**src/rtl/vga_timing_if.sv**
```systemverilog
// Raster outputs of vga_timing: coordinates, syncs, blanking and pixel/frame strobes.
// The timing generator drives the master modport; renderers and the connector take slave.
interface vga_timing_if;
  logic [9:0] hcount;
  logic [9:0] vcount;
  logic       hsync;
  logic       vsync;
  logic       video_on;
  logic       pix_tick;
  logic       frame_start;

  modport master (
    output hcount, vcount, hsync, vsync, video_on, pix_tick, frame_start
  );

  modport slave (
    input hcount, vcount, hsync, vsync, video_on, pix_tick, frame_start
  );
endinterface

```
**src/rtl/vga_timing.sv**
```systemverilog
// 640x480@60 VGA raster generator stepped by rising edges of t25MHz sampled on master.
// Define VGA_TIMING_PIPE_EN to delay hsync/vsync/video_on by one pixel behind the coordinates.
module vga_timing #(
  parameter int H_ACTIVE = 640,
  parameter int H_FP     = 16,
  parameter int H_SYNC   = 96,
  parameter int H_BP     = 48,
  parameter int V_ACTIVE = 480,
  parameter int V_FP     = 10,
  parameter int V_SYNC   = 2,
  parameter int V_BP     = 33
) (
  input  logic         master,
  input  logic         rst,
  input  logic         t25MHz,
  vga_timing_if.master vga
);

  localparam int H_TOTAL = H_ACTIVE + H_FP + H_SYNC + H_BP;
  localparam int V_TOTAL = V_ACTIVE + V_FP + V_SYNC + V_BP;

  localparam logic [9:0] H_LAST   = 10'(H_TOTAL - 1);
  localparam logic [9:0] V_LAST   = 10'(V_TOTAL - 1);
  localparam logic [9:0] H_VIS    = 10'(H_ACTIVE);
  localparam logic [9:0] V_VIS    = 10'(V_ACTIVE);
  localparam logic [9:0] HS_START = 10'(H_ACTIVE + H_FP);
  localparam logic [9:0] HS_END   = 10'(H_ACTIVE + H_FP + H_SYNC);
  localparam logic [9:0] VS_START = 10'(V_ACTIVE + V_FP);
  localparam logic [9:0] VS_END   = 10'(V_ACTIVE + V_FP + V_SYNC);

  logic       t25_q;
  logic       advance;
  logic [9:0] h_next;
  logic [9:0] v_next;
  logic [9:0] dec_h;
  logic [9:0] dec_v;
  logic       hsync_d;
  logic       vsync_d;
  logic       video_on_d;

  // t25MHz is treated as data; only a fresh 0->1 step moves the raster.
  assign advance = t25MHz & ~t25_q;

  always_comb begin
    h_next = vga.hcount + 10'd1;
    v_next = vga.vcount;
    if (vga.hcount == H_LAST) begin
      h_next = '0;
      v_next = (vga.vcount == V_LAST) ? 10'd0 : vga.vcount + 10'd1;
    end
  end

  // Pipelined build decodes the position being left, so flags trail coordinates by a pixel.
`ifdef VGA_TIMING_PIPE_EN
  assign dec_h = vga.hcount;
  assign dec_v = vga.vcount;
`else
  assign dec_h = h_next;
  assign dec_v = v_next;
`endif

  assign hsync_d    = ~((dec_h >= HS_START) && (dec_h < HS_END));
  assign vsync_d    = ~((dec_v >= VS_START) && (dec_v < VS_END));
  assign video_on_d = (dec_h < H_VIS) && (dec_v < V_VIS);

  always_ff @(posedge master) begin
    if (rst) begin
      t25_q           <= 1'b0;
      vga.hcount      <= '0;
      vga.vcount      <= '0;
      vga.hsync       <= 1'b1;
      vga.vsync       <= 1'b1;
      vga.video_on    <= 1'b0;
      vga.pix_tick    <= 1'b0;
      vga.frame_start <= 1'b0;
    end else begin
      t25_q           <= t25MHz;
      vga.pix_tick    <= advance;
      vga.frame_start <= advance && (h_next == 10'd0) && (v_next == 10'd0);
      if (advance) begin
        vga.hcount   <= h_next;
        vga.vcount   <= v_next;
        vga.hsync    <= hsync_d;
        vga.vsync    <= vsync_d;
        vga.video_on <= video_on_d;
      end
    end
  end

endmodule

```
**src/flat_wrapper.sv**
```systemverilog
// flat-port wrapper written by rule: the top's interface ports become plain ports
module vga_timing_flat 
#(
  parameter int H_ACTIVE = 640,
  parameter int H_FP     = 16,
  parameter int H_SYNC   = 96,
  parameter int H_BP     = 48,
  parameter int V_ACTIVE = 480,
  parameter int V_FP     = 10,
  parameter int V_SYNC   = 2,
  parameter int V_BP     = 33
)
  (master, rst, t25MHz, vga_hcount, vga_vcount, vga_hsync, vga_vsync, vga_video_on, vga_pix_tick, vga_frame_start);
  vga_timing_if vga_i ();
  input  logic master;
  input  logic rst;
  input  logic t25MHz;
  output wire logic [$bits(vga_i.hcount)-1:0] vga_hcount;
  output wire logic [$bits(vga_i.vcount)-1:0] vga_vcount;
  output wire logic [$bits(vga_i.hsync)-1:0] vga_hsync;
  output wire logic [$bits(vga_i.vsync)-1:0] vga_vsync;
  output wire logic [$bits(vga_i.video_on)-1:0] vga_video_on;
  output wire logic [$bits(vga_i.pix_tick)-1:0] vga_pix_tick;
  output wire logic [$bits(vga_i.frame_start)-1:0] vga_frame_start;
  assign vga_hcount = vga_i.hcount;
  assign vga_vcount = vga_i.vcount;
  assign vga_hsync = vga_i.hsync;
  assign vga_vsync = vga_i.vsync;
  assign vga_video_on = vga_i.video_on;
  assign vga_pix_tick = vga_i.pix_tick;
  assign vga_frame_start = vga_i.frame_start;
  vga_timing #(.H_ACTIVE(H_ACTIVE), .H_FP(H_FP), .H_SYNC(H_SYNC), .H_BP(H_BP), .V_ACTIVE(V_ACTIVE), .V_FP(V_FP), .V_SYNC(V_SYNC), .V_BP(V_BP)) u_core (.master(master), .rst(rst), .t25MHz(t25MHz), .vga(vga_i));
endmodule
```
**config.mk**
```make
export PLATFORM = asap7
export DESIGN_NAME = vga_timing_flat
export DESIGN_NICKNAME = d
export VERILOG_FILES = /design/src/rtl/vga_timing_if.sv /design/src/rtl/vga_timing.sv /design/src/flat_wrapper.sv
export SDC_FILE = /design/constraint.sdc
export NUM_CORES = 1
export LEC_CHECK = 0
export BUFFER_PORTS_ARGS = -buffer_cell BUFx3_ASAP7_75t_R
export CELL_PAD_IN_SITES_DETAIL_PLACEMENT = 1
export CELL_PAD_IN_SITES_GLOBAL_PLACEMENT = 2
export CORE_MARGIN = 1.5
export CORE_UTILIZATION = 36
export CORNER = BC
export DETAILED_ROUTE_END_ITERATION = 10
export GPL_TIMING_DRIVEN = 0
export PLACE_DENSITY = 0.87
export SYNTH_ARGS = -nofsm -noshare
export SYNTH_HDL_FRONTEND = slang
export SYNTH_SLANG_ARGS = --single-unit
```
**constraint.sdc**
```tcl
# times in ps, capacitances in fF
create_clock -name master -period 288 [get_ports master]
set_input_delay 14.4 -clock master [delete_from_list [all_inputs] [get_ports master]]
set_output_delay 14.4 -clock master [all_outputs]
set_load 1 [all_outputs]
```
==> impl_metrics.tcl, run 1 <==
set metrics [dict create \
    status "finished, final reports clean" \
    r2r_slack_ps 22 \
    worstSetupPathType "register to register" \
    switching_power_w 0.00005789 \
    hpwl_um 413.8 \
    drc 0 \
    cts_setup_buffers 0 \
    clock_skew_ps 3.296 \
    min_path_cells 4 \
    syn_area_sq_um 23.98 \
    swShare 0.2596 \
    clock_latency_ps 38 \
    dr.pass1.iters 3 \
    fp.dieH_um 11.16 \
    cts.sinks 26 \
    finalHoldViolCount 0 \
    endpoint_kind "register" \
    crit_top_cell "OR5x1" \
    fin_nets 237 \
    layout_commonest_cell "INVx1" \
    crit_required_ps 317 \
    grt_setup_unrepaired "no" \
    cp_slowest_cell "DFFHQNx1" \
    coreArea_sq_um 63.42 \
    setup_violations 0 \
    worst_pin_slew_ps 50.01 \
    syn_inst 200 \
    die_w_um 11.16 \
    finalPower_w 0.0002230 \
    slew_viol_final 0 \
    grt_overflow_total 0 \
    groute.usage.overall 0.05320 \
    final_cell_mix "31 x INVx1, 28 x BUFx3, 26 x DFFHQNx1, 13 x BUFx2, 12 x NOR2x1" \
    p_int_w 0.0001651 \
    tns_ps 0 \
    fp-row-count 29 \
    cts-buffers-inserted 3 \
    avgViaCountPerCell 6.362 \
    hold_buffers 2 \
    post_cts_resized 0 \
    seq_area_frac_synth 0.3161 \
    fmax_ghz 3.762 \
    maxCapViolCount 0 \
    critical_path.max_stage_delay_ps 42 \
    grt_max_degree 14 \
    layout-drive-gt1-share 0.3922 \
    max_slew_margin 0.8437 \
    diodes 0 \
    hp-class "input port to register" \
    gp_congestion 0.5224 \
    ys_ff_latch 26 \
    cts_tree "done" \
    fin_crit_sh 0.9230 \
    p_leak_nw 19.47 \
    syn_nets 203 \
    ioPinCount 28 \
    powerDensity_nw_per_um2 7851 \
    p_clk_frac 0.255 \
    clk_pin_slew_ps 33 \
    p_comb_frac 0.112 \
    portBuffers 27 \
    critical-path-top-delay-family "simple AND/OR/NAND/NOR gates" \
    routed-via-count 1845 \
    first_iter_violations 43 \
    yosysUniqueCellTypes 32 \
    synthToLayoutAreaGrowth_pct 18.42 \
    peakVddDrop_uv 1612 \
    ys.flop_type "DFFHQNx1" \
    cts_buffer_depth 2 \
    power_frac_seq 0.634 \
    drt.antenna.violating_nets 0 \
    start_util 0.3782 \
    rr_worst_depth 9 \
    post_drt_wl_per_cell_um 1.848 \
    grt_pass1_wl_um 865 \
    worstPathCellList "BUFx6f > OR5x1 > BUFx3 > OR5x1 > BUFx6f > OR5x1 > OAI21x1 > AND4x1 > AND4x2" \
    synth_warnings 1 \
    worst-path-max-fanout 10 \
    crit_cells 9 \
    htreeDepth 1 \
    die_area_sq_um 124.6 \
    grt_pass1_vias 1769 \
    layout_min_cycle_time_ps 265.8 \
    cts-root-buf "BUFx2" \
    nFillCells 455 \
    critPathBufInv 3 \
    cp.arrival_ps 295 \
    postRouteWirelength_um 536 \
    worst_setup_path_start_kind "register" \
    synth_area_per_cell_sq_um 0.1199 \
    async_flop_share 0 \
]
-- routing by layer --
metal,up-vias,part of all wire,wire length (um),track usage
M1,755,-,-,-
M2,999,0.44,238,0.1269
M3,76,0.46,248,0.1016
M4,15,0.065,35,0.01420
M5,0,0.024,13,0.01467
M6,0,0,0,0
M7,-,0,0,0
-- worst paths after layout --
check	from	to
hold reg to reg	u_core.vga.hcount[3]	u_core.vga.hcount[3]
hold / removal	t25MHz	u_core.vga.vcount[3]
setup / recovery	u_core.vga.hcount[4]	u_core.vga.frame_start
setup reg to reg	u_core.vga.hcount[4]	u_core.vga.frame_start
-- flip-flops by register name (all words and copies together) (netlist names) --
name and count:
u_core.t25_q 1, u_core.vga.frame_start 1, u_core.vga.hcount 10, u_core.vga.hsync 1, u_core.vga.pix_tick 1, u_core.vga.vcount 10
u_core.vga.video_on 1, u_core.vga.vsync 1
-- power by group through the flow --
stage	Sequential (W)	Clock [W]	Combinational, W
floorplan	0.000146	0	0.0000171
global placement	0.000147	0	0.0000244
detailed placement	0.000147	0	0.0000245
CTS	0.000141	0.0000574	0.0000251
global route	0.000142	0.0000614	0.0000263
finish	0.000141	0.0000568	0.0000249
-- worst register-to-register path: cells and delay by family (launching register included) --
family,cells,stage delay [ps]
buffers and inverters,3,55
and+or+nand+nor,5,153
AOI/OAI and AO/OA,1,8
DFF,1,42
-- logic make-up after synthesis --
kind of cell | count (synthesis) | synth area share
xor+xnor | 10 | 0.06687
buf+inv | 43 | 0.09909
compound gates | 38 | 0.1812
simple gates | 83 | 0.3368
flops | 26 | 0.3161
-- cell type report --
cell class / instances / area [sq um] / share of cell area
clock buffer: 3 / 0.2187 / 0.007700
buffer: 11 / 0.9623 / 0.03388
inverter: 32 / 1.414 / 0.04979
multi-input combinational: 131 / 14.03 / 0.4938
sequential: 26 / 7.582 / 0.2669
timing repair buffer: 29 / 2.508 / 0.08830
tap: 58 / 1.691 / 0.05955
-- cells in the mapped netlist, types with 2 or more instances --
library cell	count	area share
AND2x2	10	0.036
AND3x1	9	0.033
AND4x1	5	0.021
AND5x1	4	0.019
AO21x1	8	0.029
AOI21x1	9	0.044
BUFx2	8	0.024
BUFx6f	2	0.012
DFFHQNx1	26	0.32
INVx1	31	0.057
NAND2x1	8	0.029
NOR2x1	12	0.044
NOR3x1	2	0.013
OA211x2	4	0.019
OA21x2	10	0.043
OAI21x1	2	0.0097
OR2x2	5	0.018
OR3x1	8	0.029
OR4x1	6	0.026
OR4x2	3	0.015
OR5x1	8	0.039
XNOR2x2	10	0.067
-- metrics by stage --
step	instance area (sq um)	setup WS (ps)	util	cells	hold WS (ps)
final	28.40	22.18	0.4478	290	6.336
after global routing	28.40	17.16	0.4478	290	6.073
after CTS	28.40	23.49	0.4478	290	6.140
after detailed placement	28.04	24.79	0.4421	285	31.16
after global placement	28.04	25.47	0.4421	285	30.97
after floorplan	23.98	33.00	-	200	17.36
Power figures use the tool's default switching activity.
==> inputs of run 2 (changes only) <==
--- a/config.mk
+++ b/config.mk
@@ -16,2 +16,3 @@
 export PLACE_DENSITY = 0.87
+export SLEW_MARGIN = 40
 export SYNTH_ARGS = -nofsm -noshare
==> constraint.sdc (replaced) <==
# times in ps, capacitances in fF
create_clock -name master -period 288 [get_ports master]
set_input_delay 57.6 -clock master [delete_from_list [all_inputs] [get_ports master]]
set_output_delay 57.6 -clock master [all_outputs]
set_load 1 [all_outputs]
==> run 2 against run 1 <==
Cell count is 0.69% lower. Routed wire length is 0.56% lower. Combinational power is 2% lower. Sequential power about the same. Clock skew up 0.60 ps. Global-route usage about the same. Utilization is 0.23 points lower. Non-clock buffer count shrank 2. Register-to-register slack about the same. Clock-buffer cell count did not move. Largest power group unchanged. Highest routed layer unchanged.
==> impl_metrics.tcl, run 2 (synthesized netlist as in run 1, its figures left out) <==
set metrics [dict create \
    fin_nets 235 \
    maxCapViolCount 0 \
    critPathBufInv 3 \
    status "finished, final reports clean" \
    grt_pass1_wl_um 863 \
    critical-path-top-delay-family "simple AND/OR/NAND/NOR gates" \
    synthToLayoutAreaGrowth_pct 17.81 \
    cts_setup_buffers 0 \
    fp-row-count 29 \
    clock_latency_ps 38 \
    layout-drive-gt1-share 0.3870 \
    avgViaCountPerCell 6.413 \
    grt_pass1_vias 1762 \
    worst_pin_slew_ps 49.98 \
    peakVddDrop_uv 1621 \
    powerDensity_nw_per_um2 7849 \
    routed-via-count 1847 \
    grt_setup_unrepaired "no" \
    post_drt_wl_per_cell_um 1.851 \
    worst_setup_path_start_kind "register" \
    die_w_um 11.16 \
    max_slew_margin 0.8438 \
    ioPinCount 28 \
    drc 0 \
    cts.sinks 26 \
    cts_buffer_depth 2 \
    start_util 0.3782 \
    post_cts_resized 0 \
    layout_min_cycle_time_ps 266.7 \
    slew_viol_final 0 \
    fp.dieH_um 11.16 \
    fin_util 0.4455 \
    clock_skew_ps 3.894 \
    hp-class "input port to register" \
    setup_violations 0 \
    cp_slowest_cell "DFFHQNx1" \
    rr_worst_depth 9 \
    worst-path-max-fanout 10 \
    dr.pass1.iters 2 \
    layout_commonest_cell "INVx1" \
    gp_congestion 0.5224 \
    groute.usage.overall 0.05308 \
    tns_ps 0 \
    cts_tree "done" \
    critical_path.max_stage_delay_ps 42 \
    layout.cells.non_filler 288 \
    hpwl_um 413.8 \
    worstPathCellList "BUFx6f > OR5x1 > BUFx3 > OR5x1 > BUFx6f > OR5x1 > OAI21x1 > AND4x1 > AND4x2" \
    dp_cells 285 \
    largest_registers "u_core.vga.hcount (10), u_core.vga.vcount (10)" \
    crit_cells 9 \
    postRouteWirelength_um 533 \
    coreArea_sq_um 63.42 \
    cp.arrival_ps 296 \
    endpoint_kind "register" \
    diodes 0 \
    worstSetupPathType "register to register" \
    grt_max_degree 14 \
    crit_required_ps 317 \
    final_cell_mix "31 x INVx1, 28 x BUFx3, 26 x DFFHQNx1, 12 x NOR2x1, 11 x BUFx2" \
    min_path_cells 2 \
    htreeDepth 1 \
    cts-buffers-inserted 3 \
    fmax_ghz 3.749 \
    first_iter_violations 40 \
    clk_pin_slew_ps 33 \
    die_area_sq_um 124.6 \
    portBuffers 27 \
    crit_top_cell "OR5x1" \
    grt_overflow_total 0 \
    cts-root-buf "BUFx2" \
    fin_crit_sh 0.9262 \
    finalHoldViolCount 0 \
    drt.antenna.violating_nets 0 \
    p_leak_nw 19.38 \
    hold_buffers 0 \
]
run 2: where the power goes:
part,total [W],leakage (nW),internal [W],switching [W]
logic,0.0000243,15.1,0.0000117,0.0000126
registers,0.000141,4.18,0.000139,0.00000272
clock network,0.0000563,0.130,0.0000144,0.0000419
run 2: path summary, 6_finish.rpt:
check | startpoint | endpoint | slack (ps)
worst max register to register | u_core.vga.hcount[4] | u_core.vga.frame_start | 21
worst min register to register | u_core.vga.hcount[3] | u_core.vga.hcount[3] | 43
worst min-delay path | t25MHz | u_core.t25_q | 31
worst max-delay path | u_core.vga.hcount[4] | u_core.vga.frame_start | 21
run 2: per-layer routing:
layer  vias to the layer above  global-route usage  wire [um]
M1                         751                   -          -
M2                         999              0.1266        234
M3                          82              0.1011        248
M4                          15             0.01453         37
M5                           0             0.01467         13
M6                           0                   0          0
M7                           -                   0          0
run 2: cell type report:
cell class                 count  area [sq um]
sequential                    26         7.582
clock buffer                   3        0.2187
timing repair buffer          27         2.362
fill                         456         35.17
tap                           58         1.691
inverter                      32         1.414
multi-input combinational    131         14.03
buffer                        11        0.9623
run 2: stage by stage:
| step | area [sq um] | hold slack (ps) | setup WS [ps] | total power, W |
|---|---|---|---|---|
| 3_5_place_dp | 28.04 | 41.63 | 24.79 | 0.0001710 |
| 4_1_cts | 28.26 | 30.35 | 23.49 | 0.0002232 |
| 2_1_floorplan | 23.98 | 39.15 | 33.00 | 0.0001633 |
| 6_report | 28.26 | 30.61 | 21.25 | 0.0002218 |
| 5_1_grt | 28.26 | 28.83 | 17.16 | 0.0002287 |
| 3_3_place_gp | 28.04 | 41.48 | 25.47 | 0.0001709 |
==> inputs of run 3 (changes only) <==
- PLACE_DENSITY: 0.87 -> 0.77
==> run 3 against run 2 <==
Sequential share of layout area fell by 0.069 points. Clock skew fell by 0.16 ps. Routed wire length rose by 3.4%. Critical path depth did not move. Utilization rose by 0.11 points. Via count rose by 1.7%. Maximum frequency rose by 0.75%. Cell area rose by 0.26%. Highest routed layer unchanged. Hold slack got worse by 1.0 ps.
==> impl_metrics.tcl, run 3 (synthesized netlist as in run 1, its figures left out) <==
set metrics [dict create \
    worst-path-max-fanout 10 \
    post-place-ws_ps 26.07 \
    final_cell_mix "31 x INVx1, 28 x BUFx3, 26 x DFFHQNx1, 12 x NOR2x1, 11 x BUFx2" \
    ioPinCount 28 \
    slew_viol_final 0 \
    grt_setup_unrepaired "no" \
    hold_buffers 0 \
    htreeDepth 1 \
    postRouteWirelength_um 551 \
    worst_setup_path_start_kind "register" \
    maxCapViolCount 0 \
    drc 0 \
    status "finished, final reports clean" \
    largest_registers "u_core.vga.hcount (10), u_core.vga.vcount (10)" \
    nFillCells 455 \
    max_slew_margin 0.8358 \
    fin_crit_sh 0.9194 \
    fp-row-count 29 \
    endpoint_kind "register" \
    diodes 0 \
    critical_path.max_stage_delay_ps 43 \
    finalHoldViolCount 0 \
    cp_slowest_cell "DFFHQNx1" \
    groute.usage.overall 0.05341 \
    synthToLayoutAreaGrowth_pct 18.12 \
    crit_required_ps 318 \
    clock_skew_ps 3.735 \
    tns_ps 0 \
    use_m3 0.1063 \
    grt_pass1_vias 1753 \
    fmax_ghz 3.777 \
    fp.dieH_um 11.16 \
    cts_tree "done" \
    coreArea_sq_um 63.42 \
    use_m2 0.1253 \
    worstSetupPathType "register to register" \
    dpl-instance-area_sq_um 28.04 \
    p_leak_nw 19.43 \
    die_w_um 11.16 \
    m4_usage 0.01679 \
    cts_setup_buffers 0 \
    top_usage_layer "M2" \
    hpwl_um 431.5 \
    first_iter_violations 35 \
    cts-buffers-inserted 3 \
    cts-root-buf "BUFx2" \
    layout_commonest_cell "INVx1" \
    grt_max_degree 16 \
    cts_buffer_depth 2 \
    post_cts_resized 0 \
    avgViaCountPerCell 6.502 \
    powerDensity_nw_per_um2 8050 \
    setup_violations 0 \
    dr.pass1.iters 2 \
    worst_slack_ps 23.23 \
    gp_congestion 0.5326 \
    worstPathCellList "BUFx6f > OR5x1 > BUFx3 > OR5x1 > BUFx6f > OR5x1 > OAI21x1 > AND4x1 > AND4x2" \
    clk_pin_slew_ps 36 \
    die_area_sq_um 124.6 \
    routed-via-count 1879 \
    hp-class "input port to register" \
    portBuffers 27 \
    clock_latency_ps 39 \
    grt_pass1_wl_um 868 \
    cp.arrival_ps 295 \
    r2r_slack_ps 23 \
    worst_pin_slew_ps 52.54 \
    cts.sinks 26 \
    post_drt_wl_per_cell_um 1.907 \
    design_area_sq_um 28.33 \
    peakVddDrop_uv 2082 \
    layout-drive-gt1-share 0.3896 \
    fin_nets 235 \
    crit_top_cell "OR5x1" \
    drt.antenna.violating_nets 0 \
    fin_util 0.4467 \
    layout_min_cycle_time_ps 264.8 \
    grt_overflow_total 0 \
    start_util 0.3782 \
]
==> run 3: changes by cell type in the layout (fill, tap and decap cells not counted), sizes merged <==
cell  delta
INV      +1
==> run 3: per-stage QoR <==
stage | instances | hold slack, ps | power (W)
after floorplan | 200 | 39.15 | 0.0001633
after global placement | 285 | 40.84 | 0.0001711
after detailed placement | 285 | 42.33 | 0.0001713
after CTS | 289 | 29.21 | 0.0002294
after global routing | 289 | 28.56 | 0.0002334
final | 289 | 29.58 | 0.0002280
==> run 3: final timing paths <==
path | end | start | depth (start not counted)
worst max-delay path | u_core.vga.frame_start | u_core.vga.hcount[4] | 9
worst min-delay path | u_core.t25_q | t25MHz | 2
worst max register to register | u_core.vga.frame_start | u_core.vga.hcount[4] | 9
worst min register to register | u_core.vga.hcount[3] | u_core.vga.hcount[3] | 1
==> run 3: cell type report <==
class                   count  area [sq um]  area share
well taps                  58         1.691     0.05970
flip-flops and latches     26         7.582      0.2676
multi-input cells         131         14.03      0.4951
clock inverters             1       0.07290    0.002573
clock buffers               3        0.2187    0.007720
plain buffers              11        0.9623     0.03397
inverters                  32         1.414     0.04992
repair buffers             27         2.362     0.08338
==> run 3: power by group <==
part,total [W],switching (W),internal [W]
sequential,0.000141,0.00000279,0.000139
combinational,0.0000243,0.0000127,0.0000117
clock,0.0000623,0.0000457,0.0000165
==> run 3: routing by layer <==
metal  vias to the layer above  routed length (um)  share of wire
M6                           0                   0              0
M2                        1044                 253           0.46
M4                          15                  31          0.056
M3                          68                 256           0.46
M1                         752                   -              -
M5                           0                   9          0.016
M7                           -                   0              0
==> run 3: worst max-delay path, delay by kind of cell (launching register included) <==
kind,cells,cell delay (ps)
simple gates,5,150
buf+inv,3,54
flops,1,43
compound gates,1,7
